`src/rtl/vfifo_pkg.sv`:
```
// Shared widths and geometry helpers for the vfifo queue controller slice.
package vfifo_pkg;

    localparam int DATA_WIDTH_DEF = 8;
    localparam int ADDR_WIDTH_DEF = 9;
    localparam int QSEL_WIDTH_DEF = 2;

    function automatic int nq_of(input int qsel_width);
        return 1 << qsel_width;
    endfunction

    function automatic int depth_of(input int addr_width, input int qsel_width);
        return 1 << (addr_width - qsel_width);
    endfunction

    function automatic int ptr_width_of(input int addr_width, input int qsel_width);
        return addr_width - qsel_width;
    endfunction

    // One extra bit so a completely full queue (cnt == D) is representable.
    function automatic int cnt_width_of(input int addr_width, input int qsel_width);
        return addr_width - qsel_width + 1;
    endfunction

endpackage

```
`src/rtl/vfifo_sc_queue_state.sv`:
```
// Per-queue bookkeeping: read/write pointers, occupancy count and registered full/empty flags.
module vfifo_sc_queue_state #(
    parameter int PTR_WIDTH = 7
) (
    input  logic                 clk,
    input  logic                 rst,
    input  logic                 push,
    input  logic                 pop,
    input  logic                 flush,
    output logic [PTR_WIDTH-1:0] wptr,
    output logic [PTR_WIDTH-1:0] rptr,
    output logic                 full,
    output logic                 empty
);

    localparam int CNT_WIDTH = PTR_WIDTH + 1;
    localparam int DEPTH     = 1 << PTR_WIDTH;

    logic [CNT_WIDTH-1:0] cnt;
    logic [CNT_WIDTH-1:0] cnt_next;

    always_comb begin
        cnt_next = cnt;
        if (push && !pop) begin
            cnt_next = cnt + CNT_WIDTH'(1);
        end else if (pop && !push) begin
            cnt_next = cnt - CNT_WIDTH'(1);
        end
    end

    always_ff @(posedge clk) begin
        if (rst || flush) begin
            wptr  <= '0;
            rptr  <= '0;
            cnt   <= '0;
            full  <= 1'b0;
            empty <= 1'b1;
        end else begin
            if (push) begin
                wptr <= wptr + PTR_WIDTH'(1);
            end
            if (pop) begin
                rptr <= rptr + PTR_WIDTH'(1);
            end
            cnt   <= cnt_next;
            full  <= (cnt_next == CNT_WIDTH'(DEPTH));
            empty <= (cnt_next == '0);
        end
    end

endmodule

```
`src/rtl/vfifo_sc_queue_ctrl.sv`:
```
// Multi-queue FIFO controller: carves one dual-port RAM (1-cycle read) into 2**QSEL_WIDTH circular queues.
module vfifo_sc_queue_ctrl
    import vfifo_pkg::*;
#(
    parameter int DATA_WIDTH = DATA_WIDTH_DEF,
    parameter int ADDR_WIDTH = ADDR_WIDTH_DEF,
    parameter int QSEL_WIDTH = QSEL_WIDTH_DEF
) (
    input  logic                            clk,
    input  logic                            rst,
    input  logic                            wr_req,
    input  logic [QSEL_WIDTH-1:0]           wr_sel,
    input  logic [DATA_WIDTH-1:0]           wr_data,
    output logic                            wr_ack,
    input  logic                            rd_req,
    input  logic [QSEL_WIDTH-1:0]           rd_sel,
    output logic                            rd_ack,
    output logic [DATA_WIDTH-1:0]           rd_data,
    output logic                            rd_valid,
    input  logic [nq_of(QSEL_WIDTH)-1:0]    flush,
    output logic [nq_of(QSEL_WIDTH)-1:0]    full,
    output logic [nq_of(QSEL_WIDTH)-1:0]    empty,
    output logic [DATA_WIDTH-1:0]           ram_d_a,
    output logic [ADDR_WIDTH-1:0]           ram_adr_a,
    output logic                            ram_we_a,
    output logic [ADDR_WIDTH-1:0]           ram_adr_b,
    input  logic [DATA_WIDTH-1:0]           ram_q_b
);

    localparam int NQ    = nq_of(QSEL_WIDTH);
    localparam int PTR_W = ptr_width_of(ADDR_WIDTH, QSEL_WIDTH);

    logic [PTR_W-1:0] wptr [NQ];
    logic [PTR_W-1:0] rptr [NQ];
    logic [NQ-1:0]    push;
    logic [NQ-1:0]    pop;

    // Acceptance uses registered flags only: no pass-through on full, no bypass on empty.
    assign wr_ack = wr_req & ~full[wr_sel]  & ~flush[wr_sel] & ~rst;
    assign rd_ack = rd_req & ~empty[rd_sel] & ~flush[rd_sel] & ~rst;

    always_comb begin
        push         = '0;
        pop          = '0;
        push[wr_sel] = wr_ack;
        pop[rd_sel]  = rd_ack;
    end

    assign ram_d_a   = wr_data;
    assign ram_we_a  = wr_ack;
    assign ram_adr_a = {wr_sel, wptr[wr_sel]};
    assign ram_adr_b = {rd_sel, rptr[rd_sel]};
    assign rd_data   = ram_q_b;

    always_ff @(posedge clk) begin
        if (rst) begin
            rd_valid <= 1'b0;
        end else begin
            rd_valid <= rd_ack;
        end
    end

    for (genvar q = 0; q < NQ; q++) begin : g_queue
        vfifo_sc_queue_state #(
            .PTR_WIDTH(PTR_W)
        ) u_state (
            .clk  (clk),
            .rst  (rst),
            .push (push[q]),
            .pop  (pop[q]),
            .flush(flush[q]),
            .wptr (wptr[q]),
            .rptr (rptr[q]),
            .full (full[q]),
            .empty(empty[q])
        );
    end

endmodule

```
`config.mk`:
```
export PLATFORM = asap7
export DESIGN_NAME = vfifo_sc_queue_ctrl
export DESIGN_NICKNAME = d
export VERILOG_FILES = /design/src/rtl/vfifo_pkg.sv /design/src/rtl/vfifo_sc_queue_state.sv /design/src/rtl/vfifo_sc_queue_ctrl.sv
export SDC_FILE = /design/constraint.sdc
export NUM_CORES = 1
export LEC_CHECK = 0
export ABC_AREA = 1
export ABC_CLOCK_PERIOD_IN_PS = 435
export BUFFER_PORTS_ARGS = -buffer_cell BUFx2_ASAP7_75t_R
export CAP_MARGIN = 20
export CELL_PAD_IN_SITES_DETAIL_PLACEMENT = 1
export CELL_PAD_IN_SITES_GLOBAL_PLACEMENT = 1
export CORE_MARGIN = 0.75
export CORE_UTILIZATION = 49
export CORNER = TC
export CTS_BUF_LIST = BUFx2_ASAP7_75t_R
export CTS_CLUSTER_SIZE = 20
export DETAILED_ROUTE_END_ITERATION = 10
export PLACE_DENSITY_LB_ADDON = 0.3
export SLEW_MARGIN = 5
export SYNTH_ARGS = -nofsm -noshare
export SYNTH_HDL_FRONTEND = slang
export SYNTH_SLANG_ARGS = --single-unit
```
`constraint.sdc`:
```
# times in ps, capacitances in fF
create_clock -name clk -period 435 [get_ports clk]
set_input_delay 21.75 -clock clk [delete_from_list [all_inputs] [get_ports clk]]
set_output_delay 21.75 -clock clk [all_outputs]
set_load 3 [all_outputs]
```
==> impl_metrics.env, run 1 <==
export IMPL_ant_nets=0
export IMPL_fmax_mhz=2650
export IMPL_final_cell_count_no_fill=1012
export IMPL_wl_per_cell_um=1.87
export IMPL_die_height_um=16.2
export IMPL_crit_fanout=15
export IMPL_end_kind="register"
export IMPL_worstSkewPairLatency_ps=75
export IMPL_synth_compound_area_share=0.128
export IMPL_synth_nets=913
export IMPL_drtPass1Iterations=4
export IMPL_synth_comb_area_leader="simple AND/OR/NAND/NOR gates"
export IMPL_critPathBufInv=1
export IMPL_critPathArrivalTime_ps=436
export IMPL_swShare=0.317
export IMPL_final_hold_viol_count=0
export IMPL_gr_total_overflow=0
export IMPL_period_share=0.868
export IMPL_r2r_start="g_queue[0].u_state.empty$_SDFF_PP1_"
export IMPL_start_util=0.495
export IMPL_post_cts_resize_count=0
export IMPL_cap_viol_max_count=0
export IMPL_drtIter0Drc=129
export IMPL_holdPathStages=3
export IMPL_coreArea_um2=214
export IMPL_ioPinCount=74
export IMPL_p_sw_mw=0.147
export IMPL_dieWidth_um=16.2
export IMPL_fin_hold_ws_ps=4.71
export IMPL_p_clk_frac=0.273
export IMPL_grt_use_m2=0.205
export IMPL_cts_sink_count=97
export IMPL_critical_path_cell_chain="INVx1 -> NOR2x1 -> OAI21x1 -> NOR2x2 -> NAND3x2 -> NOR2x1 -> NAND2x1 -> NAND2x1 -> NOR2x1 -> AND2x2 -> NAND2x1 -> OAI21x1"
export IMPL_setup_viol=0
export IMPL_multi_input_comb_area_um2=68.1
export IMPL_period_needed_ps=377
export IMPL_p_seq_frac=0.574
export IMPL_status="complete, no violations"
export IMPL_rr_endpoint="g_queue[3].u_state.empty$_SDFF_PP1_"
export IMPL_viasPerCell=6.61
export IMPL_place_hpwl_um=1530
export IMPL_antennaDiodeCount=0
export IMPL_synthTopCellsByArea="DFFHQNx1 (27%), NOR2x1 (13%), NAND2x1 (9.2%)"
export IMPL_tightest_slew_ps=148
export IMPL_drc_errors=0
export IMPL_internal_power_mw=0.317
export IMPL_grt_busiest_layer="M2"
export IMPL_final_cell_mix="NOR2x1 (154), INVx1 (119), NAND2x1 (111)"
export IMPL_synth_cells=885
export IMPL_hold_class="primary input to register"
export IMPL_r2r_slack_ps=58
export IMPL_place_inst=992
export IMPL_layout_commonest_cell="NOR2x1"
export IMPL_m4_usage=0.0195
export IMPL_cpPeakStageDelay_ps=57
export IMPL_hp_start="rst"
export IMPL_grt_pass1_vias=6590
export IMPL_ys_warn_count=1
export IMPL_slew_headroom=0.536
export IMPL_synthToLayoutAreaGrowth_pct=4.21
export IMPL_clock_root_buffer="BUFx2"
export IMPL_cp_required_ps=494
export IMPL_cts_made_buffers=9
export IMPL_rows=54
export IMPL_cts_tree="built"
export IMPL_gr_usage_m3=0.195
export IMPL_grt_max_degree=22
export IMPL_power_leakage_nw=101
export IMPL_pwr_density_cell_mw_per_mm2=4200
export IMPL_syn_cell_area_um2=106
export IMPL_final_setup_tns_ps=0
export IMPL_drv_slew=0
export IMPL_grt_use_total=0.0915
export IMPL_setup_worst_path_start_class="register"
export IMPL_reg2regPathDepth=12
export IMPL_synth_area_leader_cell="DFFHQNx1"
export IMPL_synthAdderAreaFrac=0
export IMPL_path_class="register to register"
export IMPL_final_area_um2=110
export IMPL_share_comb_of_total_power=0.153
export IMPL_fin_worst_skew_ps=9.00
export IMPL_routabilityCongestion=0.578
export IMPL_wl_um=1890
export IMPL_io_buffers=41
export IMPL_fin_nets=927
export IMPL_critPathTopFamily="simple AND/OR/NAND/NOR gates"
export IMPL_clk_pin_slew_ps=49
export IMPL_drive_gt1_frac=0.244
export IMPL_place_area_um2=109
export IMPL_synth_avg_cell_area_um2=0.120
export IMPL_nFillCells=1546
export IMPL_hold_path_end="g_queue[1].u_state.empty$_SDFF_PP1_"
export IMPL_yosysSeqAreaShare=0.267
export IMPL_vias=6689
export IMPL_clockBufferDepth=2
export IMPL_grt_pass1_wl_um=3120
export IMPL_synth_xor_area_frac=0.0893
export IMPL_rsz0062_at_grt="no"
export IMPL_regArea_um2=28.3
export IMPL_die_area_um2=263
export IMPL_synthDistinctLibCells=33
export IMPL_htree_levels=3
export IMPL_synth_seq_cells=97
export IMPL_ir_drop_mv=1.27
export IMPL_synthArstFlopShare=0
export IMPL_synth_top_flop_cell="DFFHQNx1"
export IMPL_synthSimpleGateAreaFrac=0.425
export IMPL_synth_top_area_frac=0.267
export IMPL_slowest_stage="DFFHQNx1"
==> registers in the layout (all words and copies together) (netlist names) <==
name / cells
g_queue.u_state.cnt: 32
g_queue.u_state.full: 4
g_queue.u_state.wptr: 28
g_queue.u_state.rptr: 28
g_queue.u_state.empty: 4
rd_valid: 1
==> power groups by stage <==
| stage | Combinational [mW] | Sequential (mW) | Clock, mW |
|---|---|---|---|
| global placement | 0.0703 | 0.279 | 0 |
| detailed placement | 0.0708 | 0.279 | 0 |
| finish | 0.0708 | 0.266 | 0.127 |
| global route | 0.0746 | 0.267 | 0.138 |
| floorplan | 0.0664 | 0.278 | 0 |
| CTS | 0.0713 | 0.267 | 0.130 |
==> cell usage after synthesis, types with 2 or more instances <==
library cell	n
AO21x1	24
INVx2	4
NOR2x1	154
BUFx3	5
NAND3x1	23
XNOR2x2	13
INVx1	119
NOR3x1	33
NOR2x2	8
AND4x1	2
BUFx2	42
OA21x2	11
DFFHQNx1	97
XOR2x2	46
NAND2x2	4
AO22x1	10
BUFx4f	3
AND2x2	54
AOI22x1	3
AOI21x1	12
OR5x1	5
OAI21x1	37
NAND2x1	111
NAND3x2	5
OAI22x1	6
AO221x1	14
NOR3x2	4
AND3x1	31
==> cell families (layout without fill, tap and decap cells) <==
family,after synthesis,after routing
AND/OR/NAND/NOR,437,437
buffers and inverters,175,194
AO/OA/AOI/OAI,117,117
flip-flops,97,97
XOR/XNOR,59,59
==> metal layers <==
metal / vias to the layer above / routed length, µm / share of wire
M1: 2788 / - / -
M2: 3656 / 787 / 0.42
M3: 180 / 964 / 0.51
M4: 63 / 97 / 0.051
M5: 2 / 43 / 0.023
M6: 0 / 0 / 0
M7: - / 0 / 0
==> final cells by class <==
class | count | share of cell area
inverters | 124 | 0.0499
well taps | 108 | 0.0285
clock inverters | 7 | 0.00528
clock buffers | 9 | 0.00594
flip-flops and latches | 97 | 0.256
multi-input cells | 613 | 0.617
repair buffers | 54 | 0.0369
==> through the flow <==
stage / utilization / setup slack, ps / power (mW)
2_1_floorplan: - / 103 / 0.345
3_5_place_dp: 0.508 / 44.9 / 0.350
6_report: 0.515 / 57.6 / 0.464
3_3_place_gp: 0.508 / 48.4 / 0.349
5_1_grt: 0.515 / 40.4 / 0.479
4_1_cts: 0.515 / 58.0 / 0.467
==> tightest hold or removal path, stage by stage <==
cell     delay, ps
BUFx2           25
NOR2x1          37
OAI21x1         14
==> worst max path at each step <==
stage	cells after the start	endpoint	slack, ps	start
after floorplan	11	g_queue[0].u_state.empty$_SDFF_PP1_	103	g_queue[2].u_state.full$_SDFF_PP0_
after global placement	13	g_queue[3].u_state.empty$_SDFF_PP1_	48	wr_sel[0]
after detailed placement	13	g_queue[3].u_state.empty$_SDFF_PP1_	45	wr_sel[0]
after CTS	11	g_queue[3].u_state.empty$_SDFF_PP1_	58	g_queue[2].u_state.full$_SDFF_PP0_
after global routing	12	g_queue[3].u_state.empty$_SDFF_PP1_	40	g_queue[0].u_state.empty$_SDFF_PP1_
final	12	g_queue[3].u_state.empty$_SDFF_PP1_	58	g_queue[0].u_state.empty$_SDFF_PP1_
==> repair_timing <==
| action | in CTS | in global routing |
|---|---|---|
| hold endpoints to repair | 3 | 1 |
| setup endpoints to repair | 0 | 0 |
| hold buffers | 3 | 1 |
| setup buffers | 0 | 0 |
(Power assumes the default switching activity.)
==> run 2, diff against run 1 <==
- PLACE_DENSITY: default -> 0.91
- PLACE_DENSITY_LB_ADDON: 0.3 -> default
==> run 2 against run 1 <==
  * Fmax up 0.70%
  * Clock skew decreased by 0.31 ps
  * Setup slack improved by 2.6 ps
  * Die area is the same
  * Sequential share of layout area increased by 0.13 points
  * Register-to-register slack improved by 3 ps
==> impl_metrics.env, run 2 (synthesis results as in run 1) <==
export IMPL_clk_pin_slew_ps=48
export IMPL_fmax_mhz=2670
export IMPL_cpPeakStageDelay_ps=57
export IMPL_vias=6718
export IMPL_nFillCells=1519
export IMPL_period_needed_ps=375
export IMPL_wl_um=1940
export IMPL_fin_nets=923
export IMPL_cap_viol_max_count=0
export IMPL_coreArea_um2=214
export IMPL_ioPinCount=74
export IMPL_die_area_um2=263
export IMPL_largest_reg_flops=32
export IMPL_setup_worst_path_start_class="register"
export IMPL_grt_pass1_vias=6802
export IMPL_gr_total_overflow=0
export IMPL_dieWidth_um=16.2
export IMPL_critPathBufInv=1
export IMPL_grt_use_m2=0.194
export IMPL_post_cts_resize_count=0
export IMPL_clockBufferDepth=2
export IMPL_cts_hold_buffers=1
export IMPL_rsz0062_at_grt="no"
export IMPL_top_register="g_queue.u_state.cnt"
export IMPL_grt_pass1_wl_um=3160
export IMPL_wl_per_cell_um=1.93
export IMPL_post_cts_setup_buffer_count=0
export IMPL_critical_path_cell_chain="INVx1 -> NOR2x1 -> OAI21x1 -> NOR2x2 -> NAND3x2 -> NOR2x1 -> NAND2x1 -> NAND2x1 -> NOR2x1 -> AND2x2 -> NAND2x1 -> OAI21x1"
export IMPL_slew_headroom=0.590
export IMPL_grt_max_degree=22
export IMPL_grt_use_total=0.0932
export IMPL_worstSkewPairLatency_ps=72
export IMPL_preCtsSetupSlack_ps=50.3
export IMPL_fin_hold_ws_ps=4.28
export IMPL_place_hpwl_um=1600
export IMPL_reg_top3="g_queue.u_state.cnt x32, g_queue.u_state.rptr x28, g_queue.u_state.wptr x28"
export IMPL_m4_usage=0.0240
export IMPL_drive_gt1_frac=0.239
export IMPL_final_hold_viol_count=0
export IMPL_crit_fanout=15
export IMPL_slowest_stage="DFFHQNx1"
export IMPL_pwr_density_cell_mw_per_mm2=4090
export IMPL_power_leakage_nw=100
export IMPL_cts_made_buffers=9
export IMPL_final_setup_tns_ps=0
export IMPL_clock_root_buffer="BUFx2"
export IMPL_htree_levels=3
export IMPL_synthToLayoutAreaGrowth_pct=3.69
export IMPL_rows=54
export IMPL_drtIter0Drc=141
export IMPL_post_route_util=0.513
export IMPL_status="complete, no violations"
export IMPL_critPathTopFamily="simple AND/OR/NAND/NOR gates"
export IMPL_drv_slew=0
export IMPL_die_height_um=16.2
export IMPL_gr_usage_m3=0.210
export IMPL_path_class="register to register"
export IMPL_tightest_slew_ps=131
export IMPL_cp_required_ps=491
export IMPL_ant_nets=0
export IMPL_setup_viol=0
export IMPL_end_kind="register"
export IMPL_io_buffers=41
export IMPL_routabilityCongestion=0.572
export IMPL_grt_busiest_layer="M3"
export IMPL_layout_commonest_cell="NOR2x1"
export IMPL_setup_ws_ps=60.2
export IMPL_start_util=0.495
export IMPL_final_cell_mix="NOR2x1 (154), INVx1 (119), NAND2x1 (111)"
export IMPL_drtPass1Iterations=4
export IMPL_ir_drop_mv=1.35
export IMPL_cts_sink_count=97
export IMPL_hold_class="primary input to register"
export IMPL_drc_errors=0
export IMPL_antennaDiodeCount=0
export IMPL_cts_tree="built"
export IMPL_period_share=0.862
export IMPL_viasPerCell=6.68
export IMPL_critPathArrivalTime_ps=431
export IMPL_fin_worst_skew_ps=8.69
==> run 2: cell types whose count changed in the layout (fill, tap and decap cells not counted), sizes merged <==
cell  previous run  this run
BUF             63        59
INV            131       128
==> run 2: metal layers <==
metal / wire, µm / vias up / share of wire
M7: 0 / - / 0
M6: 0 / 0 / 0
M5: 47 / 8 / 0.024
M4: 119 / 60 / 0.061
M3: 1040 / 195 / 0.54
M2: 734 / 3679 / 0.38
M1: - / 2776 / -
==> run 2: through the flow <==
step | std cells | area, µm² | power (mW)
after floorplan | 885 | 106 | 0.345
after global placement | 991 | 109 | 0.349
after detailed placement | 991 | 109 | 0.350
after CTS | 1005 | 110 | 0.452
after global routing | 1005 | 110 | 0.464
final | 1005 | 110 | 0.449
==> run 2: final cells by class <==
class / count / area [µm²] / area share
multi-input combinational: 613 / 68.1 / 0.620
sequential: 97 / 28.3 / 0.258
inverter: 124 / 5.51 / 0.0502
timing repair buffer: 50 / 3.82 / 0.0348
tap: 108 / 3.15 / 0.0287
clock buffer: 9 / 0.656 / 0.00597
clock inverter: 4 / 0.277 / 0.00252
==> run 2: where the power goes <==
part	leakage, nW	switching [mW]	internal (mW)
Clock	0.895	0.0875	0.0245
Sequential	21.2	0.00196	0.264
Combinational	78.2	0.0477	0.0230
Total	100	0.137	0.312
==> run 2: worst paths after layout <==
check | from | endpoint | slack [ps] | cells after the start
setup / recovery | g_queue[2].u_state.empty$_SDFF_PP1_ | g_queue[3].u_state.empty$_SDFF_PP1_ | 60 | 12
hold / removal | flush[3] | rd_valid$_SDFF_PP0_ | 4 | 4
setup reg to reg | g_queue[2].u_state.empty$_SDFF_PP1_ | g_queue[3].u_state.empty$_SDFF_PP1_ | 60 | 12
hold reg to reg | g_queue[2].u_state.rptr[2]$_SDFFE_PP0P_ | g_queue[2].u_state.rptr[2]$_SDFFE_PP0P_ | 61 | 1
==> run 2: tightest hold or removal path: cells and delay by family <==
| family | cells | cell delay [ps] |
|---|---|---|
| buffers and inverters | 1 | 23 |
| AND/OR/NAND/NOR | 2 | 34 |
| AO/OA/AOI/OAI | 1 | 15 |
==> run 3, diff against run 2 <==
- CORE_ASPECT_RATIO: default -> 0.7
==> run 3 against run 2 <==
  * Critical path depth down 1
  * Fmax shrank 2.5%
  * Register-to-register slack got worse by 9.8 ps
  * Wire length rose by 2.6%
  * Largest cell class unchanged
  * Final cell count fell by 1.0%
  * Cell area is 0.64% higher
  * Critical endpoint unchanged
  * Flip-flop and latch count unchanged
  * Sequential power about the same
==> impl_metrics.env, run 3 (synthesis results as in run 1) <==
export IMPL_critPathTopFamily="simple AND/OR/NAND/NOR gates"
export IMPL_setup_ws_ps=50.4
export IMPL_critical_path_cell_chain="INVx2 -> NOR2x1 -> OAI21x1 -> NOR3x2 -> NAND2x2 -> NOR2x1 -> NOR2x1 -> NAND2x1 -> NOR2x1 -> NAND2x1 -> OAI21x1"
export IMPL_grt_use_m2=0.244
export IMPL_grt_max_degree=22
export IMPL_routabilityCongestion=0.569
export IMPL_gr_usage_m3=0.178
export IMPL_ant_nets=0
export IMPL_cp_endpoint="g_queue[3].u_state.empty$_SDFF_PP1_"
export IMPL_power_leakage_nw=101
export IMPL_wl_um=1990
export IMPL_rows=45
export IMPL_status="complete, no violations"
export IMPL_fin_nets=928
export IMPL_reg_top3="g_queue.u_state.cnt x32, g_queue.u_state.rptr x28, g_queue.u_state.wptr x28"
export IMPL_die_area_um2=263
export IMPL_worstSkewPairLatency_ps=79
export IMPL_htree_levels=3
export IMPL_cpPeakStageDelay_ps=65
export IMPL_rsz0062_at_grt="no"
export IMPL_wl_per_cell_um=2.00
export IMPL_clock_root_buffer="BUFx2"
export IMPL_coreArea_um2=213
export IMPL_hp_start="flush[0]"
export IMPL_cts_sink_count=97
export IMPL_power_mw=0.476
export IMPL_ioPinCount=74
export IMPL_slowest_stage="DFFHQNx1"
export IMPL_startpoint="g_queue[2].u_state.full$_SDFF_PP0_"
export IMPL_critPathArrivalTime_ps=454
export IMPL_cts_made_buffers=9
export IMPL_largest_reg_flops=32
export IMPL_io_buffers=41
export IMPL_fin_worst_skew_ps=10.8
export IMPL_cap_viol_max_count=0
export IMPL_clockBufferDepth=2
export IMPL_cp_required_ps=504
export IMPL_crit_cells=11
export IMPL_hold_class="primary input to register"
export IMPL_period_share=0.884
export IMPL_dieWidth_um=19.1
export IMPL_r2r_start="g_queue[2].u_state.full$_SDFF_PP0_"
export IMPL_grt_busiest_layer="M2"
export IMPL_crit_fanout=9
export IMPL_setup_worst_path_start_class="register"
export IMPL_vias=6856
export IMPL_post_cts_setup_buffer_count=0
export IMPL_final_hold_viol_count=0
export IMPL_antennaDiodeCount=0
export IMPL_end_kind="register"
export IMPL_reg2regPathDepth=11
export IMPL_drv_slew=0
export IMPL_rr_endpoint="g_queue[3].u_state.empty$_SDFF_PP1_"
export IMPL_tightest_slew_ps=136
export IMPL_final_setup_tns_ps=0
export IMPL_setup_viol=0
export IMPL_viasPerCell=6.89
export IMPL_crit_path_frequent_cell="NOR2x1"
export IMPL_grt_pass1_vias=6630
export IMPL_pwr_density_cell_mw_per_mm2=4300
export IMPL_layout_commonest_cell="NOR2x1"
export IMPL_cts_tree="built"
export IMPL_fin_hold_ws_ps=2.70
export IMPL_critPathBufInv=1
export IMPL_clk_pin_slew_ps=58
export IMPL_period_needed_ps=385
export IMPL_m4_usage=0.0240
export IMPL_drtIter0Drc=123
export IMPL_top_register="g_queue.u_state.cnt"
export IMPL_drtPass1Iterations=4
export IMPL_grt_use_total=0.0953
export IMPL_ir_drop_mv=1.43
export IMPL_place_hpwl_um=1630
export IMPL_r2r_slack_ps=50
export IMPL_fmax_mhz=2600
export IMPL_drc_errors=0
export IMPL_die_height_um=13.8
export IMPL_slew_headroom=0.574
export IMPL_grt_pass1_wl_um=3240
export IMPL_gr_total_overflow=0
export IMPL_post_route_util=0.518
export IMPL_synthToLayoutAreaGrowth_pct=4.35
export IMPL_drive_gt1_frac=0.245
export IMPL_path_class="register to register"
export IMPL_preCtsSetupSlack_ps=50.6
export IMPL_start_util=0.497
export IMPL_final_cell_mix="NOR2x1 (154), INVx1 (119), NAND2x1 (111)"
export IMPL_nFillCells=1489
## run 3: final cells by class
class                      count  area (µm²)  share of cell area
multi-input combinational    613        68.1               0.616
clock inverter                 7        1.18              0.0107
sequential                    97        28.3               0.256
tap                           90        2.62              0.0237
timing repair buffer          55        4.14              0.0375
inverter                     124        5.51              0.0499
clock buffer                   9       0.656             0.00594
## run 3: routing by layer
metal / up-vias / routed length [µm]
M2: 3715 / 893
M5: 20 / 34
M3: 279 / 904
M6: 0 / 1
M1: 2788 / -
M4: 54 / 157
M7: - / 0
## run 3: tightest hold or removal path: stages
cell and delay, ps:
BUFx2 24, NOR2x1 13, BUFx3 31, OAI21x1 12
## run 3: report_power, final
group          total, mW  internal (mW)  switching [mW]
Combinational     0.0719         0.0236          0.0483
Clock              0.137         0.0326           0.104
Sequential         0.267          0.265         0.00195
Total              0.476          0.321           0.155
## run 3: how the worst min path moves through the flow
stage,endpoint,slack [ps],depth (start not counted)
after floorplan,g_queue[2].u_state.cnt[6]$_SDFF_PP0_,51,3
after global placement,ram_d_a[0],44,0
after detailed placement,ram_d_a[0],44,0
after CTS,g_queue[1].u_state.empty$_SDFF_PP1_,0.7,4
after global routing,g_queue[0].u_state.empty$_SDFF_PP1_,0.7,4
final,g_queue[0].u_state.empty$_SDFF_PP1_,3,4
## run 3: repair_timing
action | CTS | global route
hold buffers | 4 | 1
resized for setup | 0 | 0
endpoints found under the hold margin | 8 | 1
setup endpoints to repair | 0 | 0
## run 3: stage by stage
stage,cells,area [µm²]
CTS,994,110
detailed placement,974,108
finish,995,111
global route,995,111
global placement,974,108
floorplan,885,106
